==> config.mk <==
export PLATFORM = ihp-sg13g2
export DESIGN_NAME = dqs_dly_calib
export DESIGN_NICKNAME = d
export VERILOG_FILES = /design/src/rtl/dqs_calib_pkg.sv /design/src/rtl/dqs_win_find.sv /design/src/rtl/dqs_dly_calib.sv
export SDC_FILE = /design/constraint.sdc
export NUM_CORES = 1
export LEC_CHECK = 0
export BUFFER_PORTS_ARGS = -buffer_cell sg13g2_buf_2
export CORE_MARGIN = 20
export CORE_UTILIZATION = 55
export DETAILED_ROUTE_END_ITERATION = 10
export PLACE_DENSITY = 0.76
export RECOVER_POWER = 50
export SLEW_MARGIN = 20
export SYNTH_ARGS = -nofsm -noshare
export SYNTH_HDL_FRONTEND = slang
export SYNTH_SLANG_ARGS = --single-unit
export TNS_END_PERCENT = 20
==> constraint.sdc <==
create_clock -name clk -period 2.3 [get_ports clk]
set_input_delay 0.46 -clock clk [delete_from_list [all_inputs] [get_ports clk]]
set_output_delay 0.46 -clock clk [all_outputs]
set_load 0.05 [all_outputs]
==> src/rtl/dqs_calib_pkg.sv <==
// Shared types and constants for the read-DQS delay calibration controller.
package dqs_calib_pkg;

  localparam int TAP_W    = 3;
  localparam int NUM_TAPS = 8;

  localparam logic [TAP_W-1:0] DEFAULT_TAP = 3'd3;

  typedef enum logic [2:0] {
    IDLE,
    SETTLE,
    ISSUE,
    WAIT,
    NEXT,
    EVAL,
    APPLY
  } state_e;

endpackage

==> src/rtl/dqs_win_find.sv <==
// Sequential longest-run scanner over the tap pass map, one tap per cycle.
// rdy marks the last scan step; best_start/best_len are final on the next cycle.
module dqs_win_find
  import dqs_calib_pkg::*;
(
  input  logic                clk,
  input  logic                rst,
  input  logic [NUM_TAPS-1:0] pass_map_i,
  input  logic                go_i,
  output logic [TAP_W-1:0]    best_start_o,
  output logic [TAP_W:0]      best_len_o,
  output logic                rdy_o
);

  logic [NUM_TAPS-1:0] map_q, map_d;
  logic [TAP_W-1:0]    idx_q, idx_d;
  logic                act_q, act_d;
  logic [TAP_W-1:0]    cs_q, cs_d;
  logic [TAP_W:0]      cl_q, cl_d;
  logic [TAP_W-1:0]    bs_q, bs_d;
  logic [TAP_W:0]      bl_q, bl_d;
  logic [TAP_W-1:0]    run_s;
  logic [TAP_W:0]      run_l;

  always_ff @(posedge clk or posedge rst) begin
    if (rst) begin
      map_q <= '0;
      idx_q <= '0;
      act_q <= 1'b0;
      cs_q  <= '0;
      cl_q  <= '0;
      bs_q  <= '0;
      bl_q  <= '0;
    end else begin
      map_q <= map_d;
      idx_q <= idx_d;
      act_q <= act_d;
      cs_q  <= cs_d;
      cl_q  <= cl_d;
      bs_q  <= bs_d;
      bl_q  <= bl_d;
    end
  end

  always_comb begin
    map_d = map_q;
    idx_d = idx_q;
    act_d = act_q;
    cs_d  = cs_q;
    cl_d  = cl_q;
    bs_d  = bs_q;
    bl_d  = bl_q;
    run_s = cs_q;
    run_l = cl_q;
    if (go_i) begin
      map_d = pass_map_i;
      idx_d = '0;
      act_d = 1'b1;
      cs_d  = '0;
      cl_d  = '0;
      bs_d  = '0;
      bl_d  = '0;
    end else if (act_q) begin
      if (map_q[idx_q]) begin
        if (cl_q == '0) begin
          run_s = idx_q;
          run_l = 4'd1;
        end else begin
          run_s = cs_q;
          run_l = cl_q + 4'd1;
        end
        cs_d = run_s;
        cl_d = run_l;
        // Strictly longer only, so an equal later run keeps the lower start
        if (run_l > bl_q) begin
          bs_d = run_s;
          bl_d = run_l;
        end
      end else begin
        cl_d = '0;
      end
      idx_d = idx_q + 3'd1;
      if (idx_q == 3'(NUM_TAPS - 1)) act_d = 1'b0;
    end
  end

  assign best_start_o = bs_q;
  assign best_len_o   = bl_q;
  assign rdy_o        = act_q && (idx_q == 3'(NUM_TAPS - 1));

endmodule

==> src/rtl/dqs_dly_calib.sv <==
// Read-DQS delay calibration: sweeps all taps with training reads,
// then centres the delay buffer on the longest passing window.
module dqs_dly_calib #(
  parameter int unsigned SETTLE_CYCLES   = 4,
  parameter int unsigned SAMPLES_PER_TAP = 16,
  parameter int unsigned TIMEOUT_CYCLES  = 64,
  parameter logic [dqs_calib_pkg::TAP_W-1:0] DEFAULT_TAP =
    dqs_calib_pkg::DEFAULT_TAP
) (
  input  logic                            clk,
  input  logic                            rst,
  input  logic                            start,
  output logic                            trig_rd,
  input  logic                            cmp_valid,
  input  logic                            cmp_pass,
  output logic [dqs_calib_pkg::TAP_W-1:0] dly_sel,
  output logic                            busy,
  output logic                            done,
  output logic                            fail,
  output logic [dqs_calib_pkg::NUM_TAPS-1:0] pass_map,
  output logic [dqs_calib_pkg::TAP_W-1:0] win_first,
  output logic [dqs_calib_pkg::TAP_W-1:0] win_last
);

  import dqs_calib_pkg::*;

  localparam int TW = $clog2(TIMEOUT_CYCLES + 1);

  state_e              state_q, state_d;
  logic [TAP_W-1:0]    tap_q, tap_d;
  logic [3:0]          cnt_q, cnt_d;
  logic [TW-1:0]       tmo_q, tmo_d;
  logic [7:0]          smp_q, smp_d;
  logic                flag_q, flag_d;
  logic [NUM_TAPS-1:0] map_q, map_d;
  logic                done_q, done_d;
  logic                fail_q, fail_d;
  logic [TAP_W-1:0]    dly_q, dly_d;
  logic [TAP_W-1:0]    wf_q, wf_d;
  logic [TAP_W-1:0]    wl_q, wl_d;

  logic                win_go;
  logic                win_rdy;
  logic [TAP_W-1:0]    best_start;
  logic [TAP_W:0]      best_len;

  dqs_win_find u_win_find (
    .clk          (clk),
    .rst          (rst),
    .pass_map_i   (map_d),
    .go_i         (win_go),
    .best_start_o (best_start),
    .best_len_o   (best_len),
    .rdy_o        (win_rdy)
  );

  always_ff @(posedge clk or posedge rst) begin
    if (rst) begin
      state_q <= IDLE;
      tap_q   <= '0;
      cnt_q   <= '0;
      tmo_q   <= '0;
      smp_q   <= '0;
      flag_q  <= 1'b0;
      map_q   <= '0;
      done_q  <= 1'b0;
      fail_q  <= 1'b0;
      dly_q   <= DEFAULT_TAP;
      wf_q    <= '0;
      wl_q    <= '0;
    end else begin
      state_q <= state_d;
      tap_q   <= tap_d;
      cnt_q   <= cnt_d;
      tmo_q   <= tmo_d;
      smp_q   <= smp_d;
      flag_q  <= flag_d;
      map_q   <= map_d;
      done_q  <= done_d;
      fail_q  <= fail_d;
      dly_q   <= dly_d;
      wf_q    <= wf_d;
      wl_q    <= wl_d;
    end
  end

  always_comb begin
    state_d = state_q;
    tap_d   = tap_q;
    cnt_d   = cnt_q;
    tmo_d   = tmo_q;
    smp_d   = smp_q;
    flag_d  = flag_q;
    map_d   = map_q;
    done_d  = done_q;
    fail_d  = fail_q;
    dly_d   = dly_q;
    wf_d    = wf_q;
    wl_d    = wl_q;
    win_go  = 1'b0;
    unique case (state_q)
      IDLE: begin
        if (start) begin
          done_d  = 1'b0;
          fail_d  = 1'b0;
          map_d   = '0;
          tap_d   = '0;
          dly_d   = '0;
          cnt_d   = '0;
          smp_d   = '0;
          flag_d  = 1'b0;
          state_d = SETTLE;
        end
      end
      SETTLE: begin
        if (cnt_q == 4'(SETTLE_CYCLES - 1)) begin
          cnt_d   = '0;
          state_d = ISSUE;
        end else begin
          cnt_d = cnt_q + 4'd1;
        end
      end
      ISSUE: begin
        tmo_d   = '0;
        state_d = WAIT;
      end
      WAIT: begin
        // A response in the timeout cycle still counts as a response
        if (cmp_valid || tmo_q == TW'(TIMEOUT_CYCLES - 1)) begin
          if (!(cmp_valid && cmp_pass)) flag_d = 1'b1;
          if (smp_q == 8'(SAMPLES_PER_TAP - 1)) begin
            smp_d   = '0;
            state_d = NEXT;
          end else begin
            smp_d   = smp_q + 8'd1;
            state_d = ISSUE;
          end
        end else begin
          tmo_d = tmo_q + 1'b1;
        end
      end
      NEXT: begin
        map_d[tap_q] = ~flag_q;
        flag_d       = 1'b0;
        if (tap_q == 3'(NUM_TAPS - 1)) begin
          win_go  = 1'b1;
          state_d = EVAL;
        end else begin
          tap_d   = tap_q + 3'd1;
          dly_d   = tap_q + 3'd1;
          state_d = SETTLE;
        end
      end
      EVAL: begin
        if (win_rdy) state_d = APPLY;
      end
      APPLY: begin
        done_d  = 1'b1;
        state_d = IDLE;
        if (best_len == '0) begin
          fail_d = 1'b1;
          dly_d  = DEFAULT_TAP;
          wf_d   = '0;
          wl_d   = '0;
        end else begin
          wf_d  = best_start;
          wl_d  = best_start + 3'(best_len - 4'd1);
          dly_d = best_start + 3'((best_len - 4'd1) >> 1);
        end
      end
      default: state_d = IDLE;
    endcase
  end

  always_comb begin
    trig_rd = (state_q == ISSUE);
    busy    = (state_q != IDLE);
  end

  assign dly_sel   = dly_q;
  assign done      = done_q;
  assign fail      = fail_q;
  assign pass_map  = map_q;
  assign win_first = wf_q;
  assign win_last  = wl_q;

endmodule

==> ihp-sg13g2_excerpts/config.mk <==
# From ihp-sg13g2/config.mk (excerpt)
# The design's config.mk overrides what is set with ?=.
export DONT_USE_CELLS += \
sg13g2_lgcp_1 \
sg13g2_sighold \
sg13g2_slgcp_1 \
sg13g2_dfrbp_2
export IO_PLACER_V ?= Metal2
export IO_PLACER_H ?= Metal3
export MIN_ROUTING_LAYER    ?= Metal2
export MAX_ROUTING_LAYER    ?= Metal5
==> ihp-sg13g2_excerpts/tech.lef <==
# From ihp-sg13g2/lef/sg13g2_tech.lef (excerpt)
LAYER Metal2
  TYPE ROUTING ;
  DIRECTION VERTICAL ;
  PITCH 0.48 ;
  WIDTH 0.20 ;
END Metal2
LAYER Metal3
  TYPE ROUTING ;
  DIRECTION HORIZONTAL ;
  PITCH 0.42 ;
  WIDTH 0.20 ;
END Metal3
LAYER Metal4
  TYPE ROUTING ;
  DIRECTION VERTICAL ;
  PITCH 0.48 ;
  WIDTH 0.20 ;
END Metal4
LAYER Metal5
  TYPE ROUTING ;
  DIRECTION HORIZONTAL ;
  PITCH 0.42 ;
  WIDTH 0.20 ;
END Metal5
# From ihp-sg13g2/lef/sg13g2_stdcell.lef (excerpt)
SITE CoreSite
  CLASS CORE ;
  SIZE 0.48 BY 3.78 ;
END CoreSite
==> ihp-sg13g2_excerpts/setRC.tcl <==
# From ihp-sg13g2/setRC.tcl (excerpt)
# kohm/um and pF/um, for estimates until the routed wires are extracted.
set_layer_rc -layer Metal2 -resistance 2.53519E-03 -capacitance 1.69121E-04
set_layer_rc -layer Metal3 -resistance 1.54329E-03 -capacitance 1.82832E-04
set_layer_rc -layer Metal4 -resistance 6.31424E-04 -capacitance 1.66454E-04
set_layer_rc -layer Metal5 -resistance 6.84051E-04 -capacitance 8.57431E-05
set_wire_rc -signal -resistance 2.07259E-03 -capacitance 1.73072E-04
set_wire_rc -clock -resistance 2.48603E-03 -capacitance 1.44812E-04
==> ihp-sg13g2_excerpts/cells.lib <==
/* Excerpt of the cell library that the flow read, with its values unchanged. It holds, for a
   selection of cell families, the type with the most total area after synthesis of the first run.
   Some cells of the worst setup path after synthesis of the first run are included. Some of that
   path's arcs have their delay table, with only the index points near the path's slews and loads.
   Where several tables fit an arc's edges, the slowest sets its delay; tables that set no delay on
   this path are left out. Further tables are examples, with their first few index points only.
   Everything else is left out. */
/* ihp-sg13g2/lib/sg13g2_stdcell_typ_1p20V_25C.lib */
library (sg13g2_stdcell_typ_1p20V_25C) {
  delay_model : table_lookup;
  capacitive_load_unit (1,pf);
  leakage_power_unit : "1pW";
  time_unit : "1ns";
  voltage_unit : "1V";
  nom_temperature : 25;
  nom_voltage : 1.2;
  operating_conditions (sg13g2_stdcell_typ_1p20V_25C) {
    process : 1;
    temperature : 25;
    voltage : 1.2;
  }
  power_lut_template (POWER_7x7ds1) {
    variable_1 : input_transition_time;
    variable_2 : total_output_net_capacitance;
  }
  lu_table_template (TIMING_DELAY_7x7ds1) {
    variable_1 : input_net_transition;
    variable_2 : total_output_net_capacitance;
  }
  power_lut_template (passive_POWER_7x1ds1) {
    variable_1 : input_transition_time;
  }
  cell (sg13g2_a21oi_1) {
    area : 9.072;
    cell_leakage_power : 114.477;
    pin (Y) {
      direction : "output";
      function : "!((A1*A2)+B1)";
    }
    pin (A1) {
      direction : "input";
      capacitance : 0.00301392;
    }
    pin (A2) {
      direction : "input";
      capacitance : 0.00304949;
    }
    pin (B1) {
      direction : "input";
      capacitance : 0.00287829;
    }
  }
  cell (sg13g2_a221oi_1) {
    area : 14.5152;
    pin (Y) {
      direction : "output";
      function : "!((A1*A2)+(B1*B2)+C1)";
      timing () {
        related_pin : "A1";
        timing_sense : negative_unate;
        timing_type : combinational;
        when : "(A2 * B1 * !B2 * !C1)";
        cell_rise (TIMING_DELAY_7x7ds1) {
          index_1 ("0.0966, 0.174");
          index_2 ("0.001, 0.0234, 0.039");
          values ( \
            "0.135137, 0.3378, 0.475713", \
            "0.154811, 0.360753, 0.498959" \
          );
        }
      }
    }
    pin (A1) {
      direction : "input";
      capacitance : 0.00296655;
    }
    pin (A2) {
      direction : "input";
      capacitance : 0.00300247;
    }
    pin (B1) {
      direction : "input";
      capacitance : 0.00292453;
    }
    pin (B2) {
      direction : "input";
      capacitance : 0.00302059;
    }
    pin (C1) {
      direction : "input";
      capacitance : 0.0028559;
    }
  }
  cell (sg13g2_and4_1) {
    area : 14.5152;
    pin (X) {
      direction : "output";
      function : "(A*B*C*D)";
      timing () {
        related_pin : "B";
        timing_sense : positive_unate;
        timing_type : combinational;
        cell_rise (TIMING_DELAY_7x7ds1) {
          index_1 ("0.0186, 0.0966");
          index_2 ("0.001, 0.0234, 0.039");
          values ( \
            "0.127583, 0.210797, 0.255763", \
            "0.157046, 0.240545, 0.285983" \
          );
        }
      }
    }
    pin (A) {
      direction : "input";
      capacitance : 0.00236977;
    }
    pin (B) {
      direction : "input";
      capacitance : 0.00249579;
    }
    pin (C) {
      direction : "input";
      capacitance : 0.00249119;
    }
    pin (D) {
      direction : "input";
      capacitance : 0.00249915;
    }
  }
  cell (sg13g2_buf_4) {
    area : 14.5152;
    pin (X) {
      direction : "output";
      function : "A";
      timing () {
        related_pin : "A";
        timing_sense : positive_unate;
        timing_type : combinational;
        cell_rise (TIMING_DELAY_7x7ds1) {
          index_1 ("0.0186, 0.0966, 0.174, 0.3294");
          index_2 ("0.001, 0.0936");
          values ( \
            "0.0708627, 0.146472", \
            "0.112562, 0.189354", \
            "0.142069, 0.221334", \
            "0.186016, 0.270647" \
          );
        }
      }
    }
    pin (A) {
      direction : "input";
      capacitance : 0.00370215;
    }
  }
  cell (sg13g2_dfrbpq_1) {
    area : 48.9888;
    cell_leakage_power : 510.516;
    pin (Q) {
      direction : "output";
      function : "IQ";
      timing () {
        related_pin : "CLK";
        timing_sense : non_unate;
        timing_type : rising_edge;
        cell_rise (TIMING_DELAY_7x7ds1) {
          index_1 ("0.0186, 0.0966");
          index_2 ("0.001, 0.0234, 0.039");
          values ( \
            "0.156312, 0.221556, 0.264872", \
            "0.193883, 0.259702, 0.303134" \
          );
        }
      }
    }
    pin (CLK) {
      direction : "input";
      capacitance : 0.00276968;
      internal_power () {
        rise_power (passive_POWER_7x1ds1) {
          index_1 ("0.0186, 0.0966");
          values ( \
            "0.0110468, 0.0106605" \
          );
        }
      }
    }
    pin (D) {
      direction : "input";
      capacitance : 0.00141962;
    }
    pin (RESET_B) {
      direction : "input";
      capacitance : 0.00508666;
    }
    ff (IQ,IQN) {
      clear : "RESET_B'";
      clocked_on : "CLK";
      next_state : "D";
    }
  }
  cell (sg13g2_nand2_1) {
    area : 7.2576;
    cell_leakage_power : 81.2456;
    pin (Y) {
      direction : "output";
      function : "!(A*B)";
    }
    pin (A) {
      direction : "input";
      capacitance : 0.00288593;
    }
    pin (B) {
      direction : "input";
      capacitance : 0.00297812;
    }
  }
  cell (sg13g2_nand4_1) {
    area : 10.8864;
    pin (Y) {
      direction : "output";
      function : "!(A*B*C*D)";
      timing () {
        related_pin : "D";
        timing_sense : negative_unate;
        timing_type : combinational;
        cell_fall (TIMING_DELAY_7x7ds1) {
          index_1 ("0.0186, 0.0966, 0.174");
          index_2 ("0.001, 0.0234");
          values ( \
            "0.0829563, 0.26089", \
            "0.108794, 0.289985", \
            "0.1265, 0.313436" \
          );
        }
      }
    }
    pin (A) {
      direction : "input";
      capacitance : 0.00287103;
    }
    pin (B) {
      direction : "input";
      capacitance : 0.00301034;
    }
    pin (C) {
      direction : "input";
      capacitance : 0.00302907;
    }
    pin (D) {
      direction : "input";
      capacitance : 0.00299934;
    }
  }
  cell (sg13g2_nor2_1) {
    area : 7.2576;
    cell_leakage_power : 82.9235;
    pin (Y) {
      direction : "output";
      function : "!(A+B)";
      timing () {
        related_pin : "B";
        timing_sense : negative_unate;
        timing_type : combinational;
        cell_rise (TIMING_DELAY_7x7ds1) {
          index_1 ("0.0186, 0.0966");
          index_2 ("0.001, 0.0234, 0.039");
          values ( \
            "0.0354437, 0.167884, 0.257977", \
            "0.0583183, 0.203188, 0.293381" \
          );
        }
      }
    }
    pin (A) {
      direction : "input";
      capacitance : 0.00304068;
    }
    pin (B) {
      direction : "input";
      capacitance : 0.00291906;
    }
  }
  cell (sg13g2_o21ai_1) {
    area : 9.072;
    cell_leakage_power : 126.64;
    pin (Y) {
      direction : "output";
      function : "!((A1+A2)*B1)";
      internal_power () {
        related_pin : "B1";
        rise_power (POWER_7x7ds1) {
          index_1 ("0.0186, 0.0966, 0.174");
          index_2 ("0.001, 0.0234");
          values ( \
            "0.00172614, 0.00224959", \
            "0.00156982, 0.00200902", \
            "0.00172095, 0.00186158" \
          );
        }
      }
    }
    pin (A1) {
      direction : "input";
      capacitance : 0.00337155;
    }
    pin (A2) {
      direction : "input";
      capacitance : 0.0033406;
    }
    pin (B1) {
      direction : "input";
      capacitance : 0.00320963;
    }
  }
  cell (sg13g2_xor2_1) {
    area : 14.5152;
    pin (X) {
      direction : "output";
      function : "(A^B)";
      timing () {
        related_pin : "B";
        timing_sense : positive_unate;
        timing_type : combinational;
        when : "!A";
        cell_fall (TIMING_DELAY_7x7ds1) {
          index_1 ("0.0966, 0.174");
          index_2 ("0.001, 0.0234");
          values ( \
            "0.112178, 0.174534", \
            "0.133433, 0.197358" \
          );
        }
      }
    }
    pin (A) {
      direction : "input";
      capacitance : 0.00574527;
    }
    pin (B) {
      direction : "input";
      capacitance : 0.00513561;
    }
  }
}
Cells and area after synthesis of the first run, for the excerpt's cell types
Instances and area
  dfrbpq_1: count 71, total area 3478.2 µm²
  o21ai_1: count 47, total area 426.4 µm²
  nor2_1: count 53, total area 384.7 µm²
  a21oi_1: count 28, total area 254.0 µm²
  nand2_1: count 32, total area 232.2 µm²
  xor2_1: count 11, total area 159.7 µm²
  a221oi_1: count 6, total area 87.1 µm²
  buf_4: count 5, total area 72.6 µm²
  nand4_1: count 3, total area 32.7 µm²
  and4_1: count 2, total area 29.0 µm²
  types not in the excerpt (20): count 189, total area 1955.4 µm²
  all cells: count 447, total area 7111.9 µm²

Slew, load and delay along the worst setup path after synthesis of the first run
Ideal clock, no wire load.
Start of the path
  kind: reg2reg
  clock arrival at the launching flip-flop: 0.0000 ns
Arc by arc
  dfrbpq_1: pins CLK -> Q, edge in and out rise -> rise, input transition 0.0000 ns, fanout 1, load capacitance 0.0087 pF, arc delay 0.1698 ns, output arrival 0.1698 ns
  buf_8: pins A -> X, edge in and out rise -> rise, input transition 0.0467 ns, fanout 7, load capacitance 0.0229 pF, arc delay 0.0781 ns, output arrival 0.2479 ns
  and4_1: pins B -> X, edge in and out rise -> rise, input transition 0.0262 ns, fanout 1, load capacitance 0.0087 pF, arc delay 0.1591 ns, output arrival 0.4070 ns
  buf_8: pins A -> X, edge in and out rise -> rise, input transition 0.0611 ns, fanout 5, load capacitance 0.0153 pF, arc delay 0.0821 ns, output arrival 0.4891 ns
  nand4_1: pins D -> Y, edge in and out rise -> fall, input transition 0.0232 ns, fanout 3, load capacitance 0.0084 pF, arc delay 0.1436 ns, output arrival 0.6327 ns
  a221oi_1: pins A1 -> Y, edge in and out fall -> rise, input transition 0.1323 ns, fanout 1, load capacitance 0.0039 pF, arc delay 0.1703 ns, output arrival 0.8030 ns
  buf_4: pins A -> X, edge in and out rise -> rise, input transition 0.1184 ns, fanout 9, load capacitance 0.0282 pF, arc delay 0.1436 ns, output arrival 0.9466 ns
  nand4_1: pins D -> Y, edge in and out rise -> fall, input transition 0.0486 ns, fanout 1, load capacitance 0.0050 pF, arc delay 0.1253 ns, output arrival 1.0719 ns
  xor2_1: pins B -> X, edge in and out fall -> fall, input transition 0.1006 ns, fanout 1, load capacitance 0.0028 pF, arc delay 0.1184 ns, output arrival 1.1903 ns
  nor2_1: pins B -> Y, edge in and out fall -> rise, input transition 0.0525 ns, fanout 1, load capacitance 0.0014 pF, arc delay 0.0479 ns, output arrival 1.2382 ns
At the end point
  data arrival time: 1.2382 ns
  data required time: 2.1786 ns
  path slack: 0.9404 ns

==> run metrics, run 1 <==
status complete, but fails checks; failing checks fanout limit; CTS Buf Count 17; Iter 0 DRT Violations 188; io pins 26; Setup-failing EPs final 0; Setup CP Type flip-flop to flip-flop; fin crit share 73.76%; setup total negative slack 0 ns; Tap Count 0; buffer and inverter count on the worst path 0; Worst-path clk slew 0.03 ns; Worst slew margin 80.61%; post-cts sizing count 0; Clock Sinks 71; Congestion Overflow GR 0; max_cap viols 0; #FFs+latches synth 71; CTS tree done; final instance count without filler cells 501; main flop type after synthesis dfrbpq_1; CTS Hold Bufs 0; worst-path maximum fanout 8; die width 153.7 um; DR vias 3,177; dpl cells 475; Worst-Margin Slew 0.4861 ns; drc violations 0; Cell Rows 29; cell family with most CP delay simple AND/OR/NAND/NOR gates; largest area contributor in the netlist dfrbpq_1; pwr/cell area 445.7 nW/um^2; pins over their fanout limit 1; Post-DP HPWL 8904 um; sequential cell area 3478 sq um; Post-synth top cells 71 x dfrbpq_1, 53 x nor2_1, 47 x o21ai_1, 32 x nand2_1, 29 x inv_1; RSZ-0062 raised after global routing false; Worst VDD drop 0.005185 V; maximum number of pins on one net before global-route repair 17; minimum hold slack 0.2711 ns; number of port buffers 25; sequential-to-total area share from yosys stat 48.91%; Worst-Skew Late Latency 0.33 ns; count leader, synth dfrbpq_1; post-CTS setup buffer count 0; most frequent cell on the critical path nand4_1; hold crit path type flip-flop to flip-flop; core area 12,420 sq um; Yosys cell types 30; CP Capture Type flip-flop; clk buf depth 2; clock skew 0.005699 ns; Metal3 WL 5262 um; fillers 657; final cell utilization of the core 62.01%; DIE AREA 23,630 sq um; first-pass GRT wire length 19,330 um; vias in the first global route 3,189; area of the multi-input gates 3130 sq um; Metal4 WL 269 um; post-synthesis cell count 447; remaining antenna violation count after routing 0; crit path max-delay cell type a221oi_1; Vert. Die Dim 153.7 um; Worst Path Arrival 1.91 ns; Post-Route WL 11,740 um; TritonRoute pass-1 iters 4; Nets 499; CP Launch Type flip-flop; initial antenna violation count 0; Max Fclk 0.5894 GHz; Slew Limit Fails 0; Starting Density 57.28%; # diodes 0; final worst slack 0.6035 ns; Worst Path Required 2.51 ns; DP Worst Slack 0.6303 ns; synth top area cells dfrbpq_1 49%, o21ai_1 6.0%, nor2_1 5.4%; final hold violations 0; number of H-tree levels 4; worst-path cell chain and4_1 -> nand4_1 -> a221oi_1 -> nand4_1 -> xor2_1 -> nor2_1; Min Clock Period, post-route 1.697 ns; DRT Metal2 WL 6181 um; syn_nets 452; Clock Tree Root buf_4; Tot GR Track Use 7.023%; Via density 6.341; DR WL/cell 23.43 um; Avg Synthesized Cell Area 15.91 sq um; Warnings, synthesis 1; slowest cell delay on critical path 0.46 ns; Static Leakage 332.1 nW; GP Congestion 0.5048; share of layout cells above drive strength 1 7.585%; Synth top area share 48.91%; P&R area growth vs syn 8.265%; mapped cell area 7112 sq um
## path summary, 6_finish.rpt
check / end / slack [ns] / startpoint / depth (start not counted)
min: tmo_q[6]$_DFFE_PP0P_ / 0.27 / tmo_q[6]$_DFFE_PP0P_ / 2
max in group asynchronous: win_first[1]$_DFFE_PP0P_ / 1.22 / rst / 4
max: smp_q[3]$_DFFE_PP0P_ / 0.60 / tmo_q[0]$_DFFE_PP0P_ / 6
min reg2reg: tmo_q[6]$_DFFE_PP0P_ / 0.27 / tmo_q[6]$_DFFE_PP0P_ / 2
min in group asynchronous: pass_map[1]$_DFF_PP0_ / 0.47 / rst / 2
max reg2reg: smp_q[3]$_DFFE_PP0P_ / 0.60 / tmo_q[0]$_DFFE_PP0P_ / 6
## cell type report
type / instances / area share, %
inverter: 29 / 2.050
multi-input combinational: 312 / 40.65
clock inverter: 9 / 0.6362
sequential: 71 / 45.17
timing repair buffer: 63 / 6.409
clock buffer: 17 / 5.090
## power breakdown
| part | switching (mW) | internal (mW) | total (mW) |
|---|---|---|---|
| Clock | 0.337 | 0.535 | 0.872 |
| Combinational | 0.397 | 0.203 | 0.600 |
| Sequential | 0.0877 | 1.87 | 1.96 |
| Total | 0.822 | 2.61 | 3.43 |
## per-stage QoR
stage	instance area [sq um]	total power, mW
finish	7700	3.432
global route	7700	3.582
CTS	7709	3.452
detailed placement	7268	2.577
global placement	7268	2.556
floorplan	7112	2.465
## registers in the layout, indices dropped and copies added, names as in the netlist, 4 cells and up
register               cells
cnt_q                      4
pass_map                   8
smp_q                      8
tmo_q                      7
u_win_find.best_len_o      4
u_win_find.cl_q            4
u_win_find.map_q           8
## per-layer routing
| layer | up-vias | track usage [%] | share of wire [%] |
|---|---|---|---|
| Metal5 | - | 0 | 0.20 |
| Metal4 | 3 | 0 | 2.3 |
| Metal3 | 60 | 11.06 | 45 |
| Metal2 | 1447 | 17.83 | 53 |
| Metal1 | 1667 | - | - |
## tightest hold or removal path, cell delays in order, from the launching register on
cell and delay (ns):
dfrbpq_1 0.17, inv_1 0.04, nor2_1 0.04
## cell usage in the layout, fill, tap and decap left out, drive strengths merged
cell type	n
nand3	12
a221oi	6
mux2	11
nor2	53
nand2b	15
nor2b	15
a21o	7
and3	6
inv	38
a21oi	28
xor2	11
nand2	32
buf	80
a22oi	15
o21ai	47
or3	2
and2	8
and4	2
nor3	13
or2	3
xnor2	15
nand3b	3
dfrbpq	71
mux4	2
nand4	3
nor4	3
## cells by family (layout without fill, tap and decap cells)
family / count (synthesis) / count (layout) / share of synthesized area (%)
AND/OR/NAND/NOR: 170 / 170 / 20.49
AO/OA/AOI/OAI: 103 / 103 / 14.33
flip-flops: 71 / 71 / 48.91
buffers and inverters: 64 / 118 / 7.092
XOR/XNOR: 26 / 26 / 5.307
multiplexers: 13 / 13 / 3.878
Power figures use the tool's default switching activity.
==> run 2, diff against run 1 <==
- CORE_UTILIZATION: 55 -> 54
- PLACE_DENSITY: 0.76 -> 0.77
- clock period: 2.3 -> 1.4 ns (I/O delays scaled with it)
==> run metrics, run 2 (synthesis gave the netlist of run 1 again) <==
status complete, but fails checks (unchanged); failing checks fanout limit (unchanged); Worst VDD drop 0.009046 V (was 0.005185 V); DIE AREA 23,950 sq um (was 23,630 sq um); Slew Limit Fails 0 (unchanged); clock skew 0.004067 ns (was 0.005699 ns); clk buf depth 2 (unchanged); Cell Rows 29 (unchanged); io pins 26 (unchanged); core area 12,520 sq um (was 12,420 sq um); Clock Sinks 71 (unchanged); TritonRoute pass-1 iters 4 (unchanged); area of the multi-input gates 3137 sq um (was 3130 sq um); Reg2Reg Depth 8 (was 6); DR WL/cell 22.25 um (was 23.43 um); first-pass GRT wire length 18,470 um (was 19,330 um); pwr/cell area 727.5 nW/um^2 (was 445.7 nW/um^2); worst-path maximum fanout 7 (was 8); Worst-path clk slew 0.03 ns (about the same); commonest non-fill, non-tap cell in the layout dfrbpq_1 (unchanged); remaining antenna violation count after routing 0 (unchanged); Via density 6.233 (was 6.341); share of layout cells above drive strength 1 8.795% (was 7.585%); hold crit path type input pin to asynchronous set/reset pin (was flip-flop to flip-flop); number of port buffers 25 (unchanged); RSZ-0062 raised after global routing true (was false); initial antenna violation count 0 (unchanged); Min Clock Period, post-route 1.307 ns; Congestion Overflow GR 0 (unchanged); fin crit share 93.35%; Nets 521 (was 499); origin of the critical flop-to-flop path tmo_q[2]$_DFFE_PP0P_ (was tmo_q[0]$_DFFE_PP0P_); Post-DP HPWL 8976 um (was 8904 um); CTS tree done (unchanged); leading cell types in the layout, fill and taps excluded 67 x dfrbpq_1, 63 x buf_1, 52 x nor2_1, 47 x o21ai_1, 38 x inv_1 (was 71 x dfrbpq_1, 53 x nor2_1, 47 x o21ai_1, 43 x buf_1, 38 x inv_1); Tot GR Track Use 6.710% (was 7.023%); Iter 0 DRT Violations 213 (was 188); Tap Count 0 (unchanged); dpl cells 495 (was 475); vias in the first global route 3,155 (was 3,189); CTS Buf Count 17 (unchanged); setup total negative slack 0 ns (unchanged); Max Fclk 0.7652 GHz; r2r setup slk 0.10 ns (was 0.60 ns); CTS Hold Bufs 0 (unchanged); sequential cell area 3485 sq um (was 3478 sq um); pins over their fanout limit 1 (unchanged); Static Leakage 327.4 nW (was 332.1 nW); Worst Path Required 1.12 ns (was 2.51 ns); Worst-Margin Slew 0.2455 ns (was 0.4861 ns); reg2reg end smp_q[1]$_DFFE_PP0P_ (was smp_q[3]$_DFFE_PP0P_); Vert. Die Dim 154.8 um (was 153.7 um); drc violations 0 (unchanged); CP Launch Type flip-flop (unchanged); Post-Route WL 11,640 um (was 11,740 um); maximum number of pins on one net before global-route repair 17 (unchanged); Setup CP Type flip-flop to output port (was flip-flop to flip-flop); P&R area growth vs syn 10.97% (was 8.265%); CP Capture Type output port (was flip-flop); Starting Density 56.80% (was 57.28%); fillers 658 (was 657); final hold violations 0 (unchanged); DR vias 3,260 (was 3,177); max_cap viols 0 (unchanged); final instance count without filler cells 523 (was 501); die width 154.8 um (was 153.7 um); GP Congestion 0.5041 (was 0.5048); Setup-failing EPs final 0 (unchanged); final worst slack 0.09313 ns (was 0.6035 ns); DP Worst Slack 0.01552 ns (was 0.6303 ns); Worst Path Arrival 1.03 ns (was 1.91 ns); Worst-Skew Late Latency 0.34 ns (was 0.33 ns); Worst slew margin 90.21% (was 80.61%); Clock Tree Root buf_4 (unchanged); number of H-tree levels 4 (unchanged); # diodes 0 (unchanged)
run 2: cell types whose count changed in the layout (fill, tap and decap cells not counted), sizes merged:
cell  before  now
buf       80  102
run 2: stage by stage:
stage | hold slack, ns | area, sq um | utilization [%] | total power, mW
after floorplan | 0.2534 | 7114 | - | 4.045
after global placement | 0.2753 | 7425 | 59.29 | 4.230
after detailed placement | 0.2747 | 7425 | 59.29 | 4.271
after CTS | 0.1500 | 7867 | 62.82 | 5.713
after global routing | 0.1858 | 7893 | 63.03 | 5.978
final | 0.1879 | 7893 | 63.03 | 5.742
run 2: critical path: stages, from the launching register on:
cell	delay [ns]
dfrbpq_1	0.23
buf_2	0.13
inv_1	0.05
nand2_1	0.09
nor2_2	0.09
buf_8	0.10
run 2: where the power goes:
group / switching [mW] / internal (mW)
registers: 0.139 / 3.08
clock network: 0.553 / 0.880
logic: 0.694 / 0.398
run 2: timing repair:
item | 4_1_cts | 5_1_grt
pin swaps | 0 | 3
setup buffers | 0 | 2
resized for setup | 1 | 11
setup endpoints to repair | 1 | 11
run 2: layer usage:
metal / wire [um] / global-route usage (%)
Metal3: 5277 / 10.76
Metal5: 0 / 0
Metal4: 305 / 0.09606
Metal2: 6055 / 16.70
run 2: cell type report:
type	instances	share of cell area, %
flip-flops and latches	71	44.16
multi-input cells	312	39.75
repair buffers	85	8.506
clock buffers	17	4.966
inverters	29	2.000
clock inverters	9	0.6207
run 2: worst max-delay path by stage:
stage,start,end,slack [ns],cells past startpoint
after global placement,tmo_q[2]$_DFFE_PP0P_,smp_q[7]$_DFFE_PP0P_,0.08,7
after global routing,tmo_q[3]$_DFFE_PP0P_,smp_q[1]$_DFFE_PP0P_,0.002,8
after detailed placement,tmo_q[2]$_DFFE_PP0P_,smp_q[1]$_DFFE_PP0P_,0.02,8
after CTS,state_q[1]$_DFFE_PP0P_,trig_rd,0.03,4
after floorplan,tmo_q[0]$_DFFE_PP0P_,smp_q[3]$_DFFE_PP0P_,0.04,9
final,state_q[2]$_DFFE_PP0P_,trig_rd,0.09,5
